===== src/rtl/spi_slave_pkg.sv =====
// Shared types and constants for the SPI slave front-end of the 256x8 SPI RAM.
package spi_slave_pkg;

  localparam int FRAME_W_DEF = 10;
  localparam int DATA_W_DEF  = 8;

  // cmd field values; forwarded untouched, decoded by the RAM
  localparam logic [1:0] CMD_WR_ADDR = 2'b00;
  localparam logic [1:0] CMD_WR_DATA = 2'b01;
  localparam logic [1:0] CMD_RD_ADDR = 2'b10;
  localparam logic [1:0] CMD_RD_DATA = 2'b11;

  typedef enum logic [2:0] {
    IDLE,
    CHK_CMD,
    WRITE,
    READ_ADD,
    READ_DATA
  } state_e;

endpackage


===== src/rtl/spi_slave_miso_ser.sv =====
// Parallel-load MISO serialiser: load presents the MSB at once, each shift emits
// the next bit, and one shift after the LSB the line returns to 0 and holds.
module spi_slave_miso_ser
  import spi_slave_pkg::*;
#(
  parameter int DATA_W = DATA_W_DEF
) (
  input  logic              clk,
  input  logic              rst_n,
  input  logic              clr,
  input  logic              load,
  input  logic              shift,
  input  logic [DATA_W-1:0] data,
  output logic              miso,
  output logic              done
);

  localparam int CW = $clog2(DATA_W + 1);

  logic [DATA_W-1:0] sreg_q, sreg_d;
  logic [CW-1:0]     cnt_q, cnt_d;
  logic              miso_q, miso_d;

  // cnt_q = bits still owed on the line, including the one currently driven
  always_comb begin
    sreg_d = sreg_q;
    cnt_d  = cnt_q;
    miso_d = miso_q;
    if (clr) begin
      sreg_d = '0;
      cnt_d  = '0;
      miso_d = 1'b0;
    end else if (load) begin
      sreg_d = data << 1;
      cnt_d  = CW'(DATA_W);
      miso_d = data[DATA_W-1];
    end else if (shift && cnt_q != '0) begin
      miso_d = (cnt_q == CW'(1)) ? 1'b0 : sreg_q[DATA_W-1];
      sreg_d = sreg_q << 1;
      cnt_d  = cnt_q - CW'(1);
    end
  end

  always_ff @(posedge clk or negedge rst_n) begin
    if (!rst_n) begin
      sreg_q <= '0;
      cnt_q  <= '0;
      miso_q <= 1'b0;
    end else begin
      sreg_q <= sreg_d;
      cnt_q  <= cnt_d;
      miso_q <= miso_d;
    end
  end

  assign miso = miso_q;
  assign done = (cnt_q == '0);

endmodule


===== src/rtl/spi_slave_if.sv =====
// SPI mode-0 slave front-end: deserialises 10-bit MOSI frames for the RAM and
// returns RAM read data on MISO. Define SPI_SLAVE_ABORT_EN to add frame_abort.
module spi_slave_if
  import spi_slave_pkg::*;
#(
  parameter int FRAME_W = FRAME_W_DEF,
  parameter int DATA_W  = DATA_W_DEF
) (
  input  logic               clk,
  input  logic               rst_n,
  input  logic               ss_n,
  input  logic               mosi,
  output logic               miso,
  output logic [FRAME_W-1:0] rx_data,
  output logic               rx_valid,
`ifdef SPI_SLAVE_ABORT_EN
  output logic               frame_abort,
`endif
  input  logic [DATA_W-1:0]  tx_data,
  input  logic               tx_valid
);

  localparam int CNT_W = $clog2(FRAME_W);
  localparam logic [CNT_W-1:0] CNT_LAST = CNT_W'(FRAME_W - 1);
  localparam logic [CNT_W-1:0] CNT_PRE  = CNT_W'(FRAME_W - 2);

  state_e             state_q, state_d;
  logic [CNT_W-1:0]   cnt_q, cnt_d;
  logic [FRAME_W-1:0] frame_q, frame_d;
  logic [FRAME_W-1:0] rx_data_q, rx_data_d;
  logic               rx_valid_q, rx_valid_d;
  logic               rd_addr_done_q, rd_addr_done_d;
  logic               tx_sent_q, tx_sent_d;
  logic               ser_load, ser_clr, ser_done;

  always_comb begin
    state_d        = state_q;
    cnt_d          = cnt_q;
    frame_d        = frame_q;
    rx_data_d      = rx_data_q;
    rx_valid_d     = 1'b0;
    rd_addr_done_d = rd_addr_done_q;
    tx_sent_d      = tx_sent_q;
    ser_load       = 1'b0;
    ser_clr        = 1'b0;
    case (state_q)
      IDLE: if (!ss_n) state_d = CHK_CMD;
      CHK_CMD: begin
        frame_d = {{(FRAME_W-1){1'b0}}, mosi};
        cnt_d   = '0;
        state_d = !mosi ? WRITE : (rd_addr_done_q ? READ_DATA : READ_ADD);
      end
      default: begin
        if (cnt_q < CNT_LAST) begin
          frame_d = {frame_q[FRAME_W-2:0], mosi};
          cnt_d   = cnt_q + CNT_W'(1);
        end
        // this edge samples bit 0: publish the frame and update the read flag
        if (cnt_q == CNT_PRE) begin
          rx_data_d  = frame_d;
          rx_valid_d = 1'b1;
          if (state_q == READ_ADD)  rd_addr_done_d = 1'b1;
          if (state_q == READ_DATA) rd_addr_done_d = 1'b0;
        end
        if (state_q == READ_DATA && cnt_q == CNT_LAST && !tx_sent_q && tx_valid) begin
          ser_load  = 1'b1;
          tx_sent_d = 1'b1;
        end
      end
    endcase
    // ss_n high ends any frame; completion on this same edge was already taken above
    if (state_q != IDLE && ss_n) begin
      state_d   = IDLE;
      cnt_d     = '0;
      tx_sent_d = 1'b0;
      ser_load  = 1'b0;
      ser_clr   = 1'b1;
    end
  end

  always_ff @(posedge clk or negedge rst_n) begin
    if (!rst_n) begin
      state_q        <= IDLE;
      cnt_q          <= '0;
      frame_q        <= '0;
      rx_data_q      <= '0;
      rx_valid_q     <= 1'b0;
      rd_addr_done_q <= 1'b0;
      tx_sent_q      <= 1'b0;
    end else begin
      state_q        <= state_d;
      cnt_q          <= cnt_d;
      frame_q        <= frame_d;
      rx_data_q      <= rx_data_d;
      rx_valid_q     <= rx_valid_d;
      rd_addr_done_q <= rd_addr_done_d;
      tx_sent_q      <= tx_sent_d;
    end
  end

  spi_slave_miso_ser #(.DATA_W(DATA_W)) u_miso_ser (
    .clk   (clk),
    .rst_n (rst_n),
    .clr   (ser_clr),
    .load  (ser_load),
    .shift (!ser_done),
    .data  (tx_data),
    .miso  (miso),
    .done  (ser_done)
  );

  assign rx_data  = rx_data_q;
  assign rx_valid = rx_valid_q;

`ifdef SPI_SLAVE_ABORT_EN
  logic abort_q, abort_d;
  // bit 0 not yet sampled when ss_n rises
  assign abort_d = ss_n && ((state_q == CHK_CMD) ||
                   ((state_q inside {WRITE, READ_ADD, READ_DATA}) && cnt_q < CNT_PRE));

  always_ff @(posedge clk or negedge rst_n) begin
    if (!rst_n) abort_q <= 1'b0;
    else        abort_q <= abort_d;
  end

  assign frame_abort = abort_q;
`endif

endmodule


===== config.mk =====
export PLATFORM = ihp-sg13g2
export DESIGN_NAME = spi_slave_if
export DESIGN_NICKNAME = d
export VERILOG_FILES = /design/src/rtl/spi_slave_pkg.sv /design/src/rtl/spi_slave_miso_ser.sv /design/src/rtl/spi_slave_if.sv
export SDC_FILE = /design/constraint.sdc
export NUM_CORES = 1
export LEC_CHECK = 0
export ABC_AREA = 1
export BUFFER_PORTS_ARGS = -buffer_cell sg13g2_buf_1
export CAP_MARGIN = 20
export CORE_ASPECT_RATIO = 1.4
export CORE_MARGIN = 20
export CORE_UTILIZATION = 50
export DETAILED_ROUTE_END_ITERATION = 6
export PLACE_DENSITY = 0.72
export REMOVE_ABC_BUFFERS = 1
export SYNTH_ARGS = -nofsm -noshare
export SYNTH_HDL_FRONTEND = slang
export SYNTH_SLANG_ARGS = --single-unit

===== constraint.sdc =====
create_clock -name clk -period 1 [get_ports clk]
set_input_delay 0.15 -clock clk [delete_from_list [all_inputs] [get_ports clk]]
set_output_delay 0.15 -clock clk [all_outputs]
set_load 0.03 [all_outputs]

Yosys cells after proc, flatten, opt, wreduce, memory -nomap -nowiden --
Index checks and enable logic that the tools add are counted.
Cells by class: multiply operators 0, div/mod/pow operators 0, bitwise gates (word level) 1, equality and inequality tests 9, reduce and logical (&&, ||, !) cells 22, add/sub/neg operators 2, mux-type cells 31, shift operators 0, $lt $le $gt $ge 1
Operator list (number):
- two-way mux 8 bit | 3
- two-way mux 4 bit | 5
- one-hot mux 10 bit (2 select lines) | 1
- two-way mux 1 bit | 15
- two-way mux 3 bit | 4
- nonzero test 3 bit | 4
- two-way mux 10 bit | 1
- equality test 4 bit (second input constant) | 2
- one-hot mux 4 bit (2 select lines) | 1
- AND reduction 2 bit | 4
- one-hot mux 3 bit (2 select lines) | 1
- logical AND 1 bit | 5
- adder 4 x 1 -> 4 bit (second input constant) | 1
- equality test 4 x 1 -> 1 bit (second input constant) | 1
- logical NOT 4 bit | 1
- less-than comparator 4 bit (second input constant) | 1
- nonzero test 2 bit | 2
- nonzero test 4 bit | 1
- subtractor 4 x 1 -> 4 bit (second input constant) | 1
- equality test 3 x 1 -> 1 bit (second input constant) | 1
- equality test 3 x 2 -> 1 bit (second input constant) | 1
- equality test 3 bit (second input constant) | 1
- logical NOT 3 bit | 1
- != test 3 bit (second input constant) | 1
- other kinds (6) | 7
Storage, ports and cells: bits of input ports 13, output and inout port bits 12, bits in writable memories 0, memory bits (read-only) 0, memories kept 0, bits in registers 43, bits in latches 0, word-level logic and storage cells 76

Longest topological paths before layout --
word-level depth 9, depth in mapped cells 9, depth with buffers taken out 9

By module --
From an unflattened synthesis, not the netlist that was laid out.
Second synthesis, totals: cells, all modules 261, area total of the unflattened synthesis 3884.3 sq um
By module, submodules not included:
- spi_slave_if | cells each 191, area each 2785.0 sq um, instances 1, seq. area each 1469.7 sq um
- spi_slave_miso_ser | cells each 70, area each 1099.3 sq um, instances 1, seq. area each 587.9 sq um

Worst setup path before layout --
OpenSTA, ideal clock, no wires.
path type register to register, start register state_q[1], end register u_miso_ser.sreg_q[2], required time 0.882 ns, stages on the path, launching flop included 9, data arrival time 0.826 ns, path slack 0.055 ns, library setup time 0.118 ns, clock period less this slack 0.945 ns, buffers on the path 0, cell sequence dfrbpq_1 > nor2_2 > nand2_2 > nand2_2 > nand2_2 > nor2_2 > inv_4 > nor2_1 > nor2_1
On the way: cells in the longest elaborated chain, start to end 9, elaborated cells between the ends (all ways) 16, those cells by class 2 x eq/ne; 6 x mux; 8 x reduce/logical
RTL lines:
- from (decl) | line spi_slave_if.sv:27 | state_e state_q, state_d;
- from (signal assigned) | line spi_slave_if.sv:91 | state_q <= state_d;
- equality test 3 bit | line spi_slave_if.sv:65 | if (state_q == READ_DATA && cnt_q == CNT_LAST && !tx_sent_q && tx_valid) begin
- logical AND 1 bit (3 in a row) | line spi_slave_if.sv:65
- two-way mux 1 bit | line spi_slave_if.sv:65
- two-way mux 1 bit | line spi_slave_if.sv:46 | case (state_q)
- two-way mux 1 bit | line spi_slave_if.sv:72 | if (state_q != IDLE && ss_n) begin
- two-way mux 8 bit | line spi_slave_miso_ser.sv:33 | end else if (load) begin
- two-way mux 8 bit | line spi_slave_miso_ser.sv:29 | if (clr) begin
- to (signal assigned) | line spi_slave_miso_ser.sv:50 | sreg_q <= sreg_d;
- to (decl) | line spi_slave_miso_ser.sv:20 | logic [DATA_W-1:0] sreg_q, sreg_d;
Several ways; a longest one is shown, not always the timed one. A chain may end at the register's enable or synchronous reset.

Worst setup path after layout --
start register state_q[1], end register cnt_q[1]
On the way: cells in the longest elaborated chain, start to end 4, elaborated cells between the ends (all ways) 9, those cells by class 2 x eq/ne; 2 x mux; 5 x reduce/logical
RTL lines:
- nonzero test 3 bit | line spi_slave_if.sv:72
- logical AND 1 bit | line spi_slave_if.sv:72
- != test 2 bit (no line) / nonzero test 3 bit (equally long branches)
- AND reduction 2 bit (no line)
- to (signal assigned) | line spi_slave_if.sv:92 | cnt_q <= cnt_d;
- to (decl) | line spi_slave_if.sv:28 | logic [CNT_W-1:0] cnt_q, cnt_d;
Several ways; a longest one is shown, not always the timed one.

==> flow_summary.html <==
<table>
<tr><th>Metric</th><th>Value</th></tr>
<tr><th colspan="2">Floorplan</th></tr>
<tr><td>Die Outline Area</td><td>roughly 0.016 mm2</td></tr>
<tr><td>Die W</td><td>around 110 um</td></tr>
<tr><td>Initial core utilization</td><td>51.8%</td></tr>
<tr><td>Number of tapcells</td><td>0</td></tr>
<tr><td>I/O pin count</td><td>25</td></tr>
<tr><td>Core area</td><td>0.00708 mm2</td></tr>
<tr><td>Floorplan die height</td><td>between 100 and 150 um</td></tr>
<tr><td>Number of rows created at floorplan</td><td>26</td></tr>
<tr><th colspan="2">Yosys</th></tr>
<tr><td>Most frequent cell after synthesis</td><td>dfrbpq_1</td></tr>
<tr><td>Fraction of the yosys area taken by sequential cells</td><td>a little under three fifths</td></tr>
<tr><td>Mean instance size in the synthesized netlist</td><td>between 15 and 20 um2</td></tr>
<tr><td>Count of different cell masters after synthesis</td><td>19</td></tr>
<tr><td>Most used standard cells in the synthesized netlist</td><td>42 x dfrbpq_1, 39 x nand2_1, 36 x o21ai_1, 29 x nor2_1, 25 x inv_1</td></tr>
<tr><td>Post-synthesis sequential element count</td><td>42</td></tr>
<tr><td>Area share of the largest cell type after synthesis</td><td>56.1%</td></tr>
<tr><td>Post-synthesis cell type with the largest combined area</td><td>dfrbpq_1</td></tr>
<tr><td>Area of the mapped netlist</td><td>between 0.003 and 0.004 mm2</td></tr>
<tr><td>Instance count of the mapped netlist</td><td>239</td></tr>
<tr><td>Synth warnings</td><td>1</td></tr>
<tr><td>Predominant post-synthesis flop cell</td><td>dfrbpq_1</td></tr>
<tr><td>Top cells by area, synth</td><td>dfrbpq_1 56%, o21ai_1 8.9%, nand2_1 7.7%</td></tr>
<tr><th colspan="2">Drt</th></tr>
<tr><td>Drt initial violations</td><td>about 140</td></tr>
<tr><td>Number of detailed-routing iterations run before antenna repair</td><td>4</td></tr>
<tr><td>Amount of wire on Metal3 after detailed routing</td><td>2570 um</td></tr>
<tr><td>Post-route DRC violation count</td><td>0</td></tr>
<tr><td>Routed wl Metal4</td><td>169 um</td></tr>
<tr><td>Vias per Instance</td><td>approximately 5.4</td></tr>
<tr><td>Sum of routed wire length over all layers</td><td>6320 um</td></tr>
<tr><td>Routed wirelength normalized by instance count</td><td>19.0 um</td></tr>
<tr><td>Remaining antenna violation count after routing</td><td>0</td></tr>
<tr><td>Routed vias</td><td>1804</td></tr>
<tr><td>Length of routed wiring on Metal2</td><td>~3600 um</td></tr>
<tr><th colspan="2">Timing</th></tr>
<tr><td>Number of hold violations in the final report</td><td>0</td></tr>
<tr><td>Crit path time final</td><td>1.02 ns</td></tr>
<tr><td>Fin Clk Skew</td><td>about 0.0095 ns</td></tr>
<tr><td>Actual slew at the worst max-slew pin</td><td>0.177 ns</td></tr>
<tr><td>Maximum operating frequency</td><td>approximately 1000 MHz</td></tr>
<tr><td>Final number of setup-violating endpoints</td><td>3</td></tr>
<tr><td>Max-Slew Margin vs Limit</td><td>92.9%</td></tr>
<tr><td>Final Max Tran Viols</td><td>0</td></tr>
<tr><td>Final-layout worst hold slack</td><td>between 0.09 and 0.1 ns</td></tr>
<tr><td>Final worst-path cycle share</td><td>102%</td></tr>
<tr><td>RSZ-0062 raised after global routing</td><td>true</td></tr>
<tr><td>Number of max-fanout violations in the final report</td><td>0</td></tr>
<tr><td>Post-route setup slack</td><td>-0.0202 ns</td></tr>
<tr><th colspan="2">Setup path</th></tr>
<tr><td>Reg2reg start</td><td>state_q[1]$_DFFE_PN0P_</td></tr>
<tr><td>Crit end category</td><td>flop</td></tr>
<tr><td>Maximum net fanout on the critical path</td><td>5</td></tr>
<tr><td>R2R setup slack</td><td>-0.02 ns</td></tr>
<tr><td>Cell Chain, Critical Path</td><td>nor2_2, inv_1, nor2_2, inv_1, nand2_1, nor2_2, nor2_2, buf_1, a21oi_2</td></tr>
<tr><td>Library cell appearing most often on the critical path</td><td>nor2_2</td></tr>
<tr><td>Crit path buffers/inverters</td><td>3</td></tr>
<tr><td>Delay of the slowest critical-path stage</td><td>between 0.2 and 0.25 ns</td></tr>
<tr><td>Signal arrival time at the worst endpoint</td><td>1.14 ns</td></tr>
<tr><td>Cell type group with the largest total delay on the critical path</td><td>simple AND/OR/NAND/NOR gates</td></tr>
<tr><td>Startpoint types</td><td>flop</td></tr>
<tr><td>Worst R2R Path Depth</td><td>9</td></tr>
<tr><td>Crit Path Category</td><td>flop to flop</td></tr>
<tr><td>Slowest stage cell, crit path</td><td>dfrbpq_2</td></tr>
<tr><td>Capture point of the worst reg-to-reg path</td><td>cnt_q[1]$_DFFE_PN0P_</td></tr>
<tr><td>Required time worst endpoint</td><td>~1.1 ns</td></tr>
<tr><th colspan="2">Clock network</th></tr>
<tr><td>Clock Path Buffers</td><td>2</td></tr>
<tr><td>Clock tree root driver cell</td><td>buf_4</td></tr>
<tr><td>Count of H-tree levels built during CTS</td><td>3</td></tr>
<tr><td>Latest clock arrival within the worst-skew pair</td><td>0.24 ns</td></tr>
<tr><td>Number of clock buffers inserted by TritonCTS</td><td>9</td></tr>
<tr><td>CTS tree</td><td>built</td></tr>
<tr><td>Clock transition time at the flip-flop clock pins of the worst setup and hold paths</td><td>0.05 ns</td></tr>
<tr><td>Clock sink count</td><td>42</td></tr>
<tr><th colspan="2">GRT</th></tr>
<tr><td>First-pass GRT wire length</td><td>between 9000 and 10000 um</td></tr>
<tr><td>Overall fraction of global-route tracks in use</td><td>5.66%</td></tr>
<tr><td>Number of global-route vias before repair</td><td>1763</td></tr>
<tr><td>Largest net degree at the start of global routing</td><td>9</td></tr>
<tr><td>Initial antenna violation count</td><td>0</td></tr>
<tr><td>Total overflow reported by the global router</td><td>0</td></tr>
<tr><th colspan="2">Layout</th></tr>
<tr><td>Design Area, Final</td><td>0.00457 mm2</td></tr>
<tr><td>Ratio of cells with drive above 1 in the final layout</td><td>16.0%</td></tr>
<tr><td>Area growth from synthesis to layout</td><td>24.5%</td></tr>
<tr><td>Net total in the final layout</td><td>341</td></tr>
<tr><td>Total inserted antenna cells</td><td>0</td></tr>
<tr><th colspan="2">Hold path</th></tr>
<tr><td>Endpoint with the worst hold slack</td><td>u_miso_ser.sreg_q[1]$_DFFE_PN0P_</td></tr>
<tr><td>Min-delay worst type</td><td>primary input to flop</td></tr>
<tr><td>Worst Hold Launch</td><td>tx_data[0]</td></tr>
<tr><td>Number of cells traversed by the worst hold path</td><td>3</td></tr>
<tr><th colspan="2">Pwr</th></tr>
<tr><td>Static power due to leakage</td><td>approximately 180 nW</td></tr>
<tr><td>VDD IR max</td><td>7.77 mV</td></tr>
<tr><td>Power per unit of standard cell area</td><td>1090 mW/mm2</td></tr>
<tr><th colspan="2">Status</th></tr>
<tr><td>Failing checks</td><td>negative setup slack</td></tr>
<tr><td>Result of the run</td><td>complete, but fails checks</td></tr>
<tr><th colspan="2">Placed design</th></tr>
<tr><td>Routability-driven placement congestion ratio</td><td>between 0.4 and 0.5</td></tr>
<tr><td>Detailed-placement wirelength estimate</td><td>approximately 4500 um</td></tr>
<tr><td>Area after DPL</td><td>0.00414 mm2</td></tr>
<tr><td>Number of buffers inserted by port buffering</td><td>24</td></tr>
<tr><th colspan="2">Job</th></tr>
<tr><td>Number of max-cap violations</td><td>0</td></tr>
</table>
-- layer usage --
layer	vias to the layer above	GRT usage [%]	share of wire [%]
Metal5	-	0	0
Metal3	29	8.20	41
Metal4	0	0	2.7
Metal2	779	15.4	57
Metal1	996	-	-
-- logic make-up (layout without fill, tap and decap cells) --
group | Yosys count | count (layout) | share of synthesized area, %
simple gates | 108 | 108 | 24.0
buf+inv | 32 | 125 | 5.39
flops | 42 | 42 | 56.1
compound gates | 55 | 55 | 13.7
xor+xnor | 2 | 2 | 0.791
-- worst max path at each step --
stage	from	end	slack [ns]	depth (start not counted)
finish	state_q[1]$_DFFE_PN0P_	cnt_q[1]$_DFFE_PN0P_	-0.02	9
global route	state_q[1]$_DFFE_PN0P_	cnt_q[1]$_DFFE_PN0P_	-0.1	9
CTS	cnt_q[2]$_DFFE_PN0P_	u_miso_ser.sreg_q[3]$_DFFE_PN0P_	0.0004	9
detailed placement	cnt_q[0]$_DFFE_PN0P_	rx_data[0]$_DFFE_PN0P_	-0.06	8
global placement	cnt_q[0]$_DFFE_PN0P_	rx_data[0]$_DFFE_PN0P_	-0.03	8
floorplan	cnt_q[0]$_DFFE_PN0P_	cnt_q[3]$_DFFE_PN0P_	-0.43	7
-- where the power goes --
part	switching [mW]	internal [mW]	total [mW]
clock	0.404	0.349	0.753
combinational	0.710	0.519	1.23
sequential	0.165	2.82	2.99
-- sequential cells by signal, indices dropped and copies added, names as in the netlist, 3 cells and up --
register,flops
frame_q,10
rx_data,10
u_miso_ser.cnt_q,4
cnt_q,4
state_q,3
u_miso_ser.sreg_q,7
-- tightest hold or removal path, delay by kind of cell --
family	cells	cell delay, ns
AO/OA/AOI/OAI	1	0.04
buffers and inverters	1	0.05
AND/OR/NAND/NOR	1	0.05
-- what timing repair did --
action,in CTS,in global routing
hold buffers,0,0
setup buffers,4,20
setup endpoints to repair,24,37
pin swaps,4,16
cloned,0,0
gates resized for setup,5,19
-- placed cells by master, fill, tap and decap left out, types with 10 or more instances in the layout --
cell type | netlist | layout
buf_4 | 0 | 11
buf_1 | 2 | 68
nand2_1 | 39 | 37
o21ai_1 | 36 | 36
nor2_1 | 29 | 23
a21oi_1 | 16 | 15
dfrbpq_1 | 42 | 37
inv_1 | 25 | 28
nand3_1 | 10 | 10
-- stage by stage --
step / util (%) / TNS, ns / instances / setup WS, ns / total power, mW
floorplan: - / -8.65 / 233 / -0.430 / 3.69
global placement: 58.6 / -0.118 / 294 / -0.0328 / 4.05
detailed placement: 58.6 / -0.326 / 294 / -0.0561 / 4.06
CTS: 61.6 / 0 / 312 / 0.000429 / 4.84
global route: 64.5 / -1.66 / 332 / -0.0977 / 5.24
finish: 64.5 / -0.0311 / 332 / -0.0202 / 4.97
-- layout make-up --
cell class,count,area (um2)
fill,373,2510
sequential,42,2070
multi-input combinational,165,1460
timing repair buffer,84,722
inverter,26,152
clock buffer,9,131
clock inverter,6,32.7
Power figures use the tool's default switching activity.
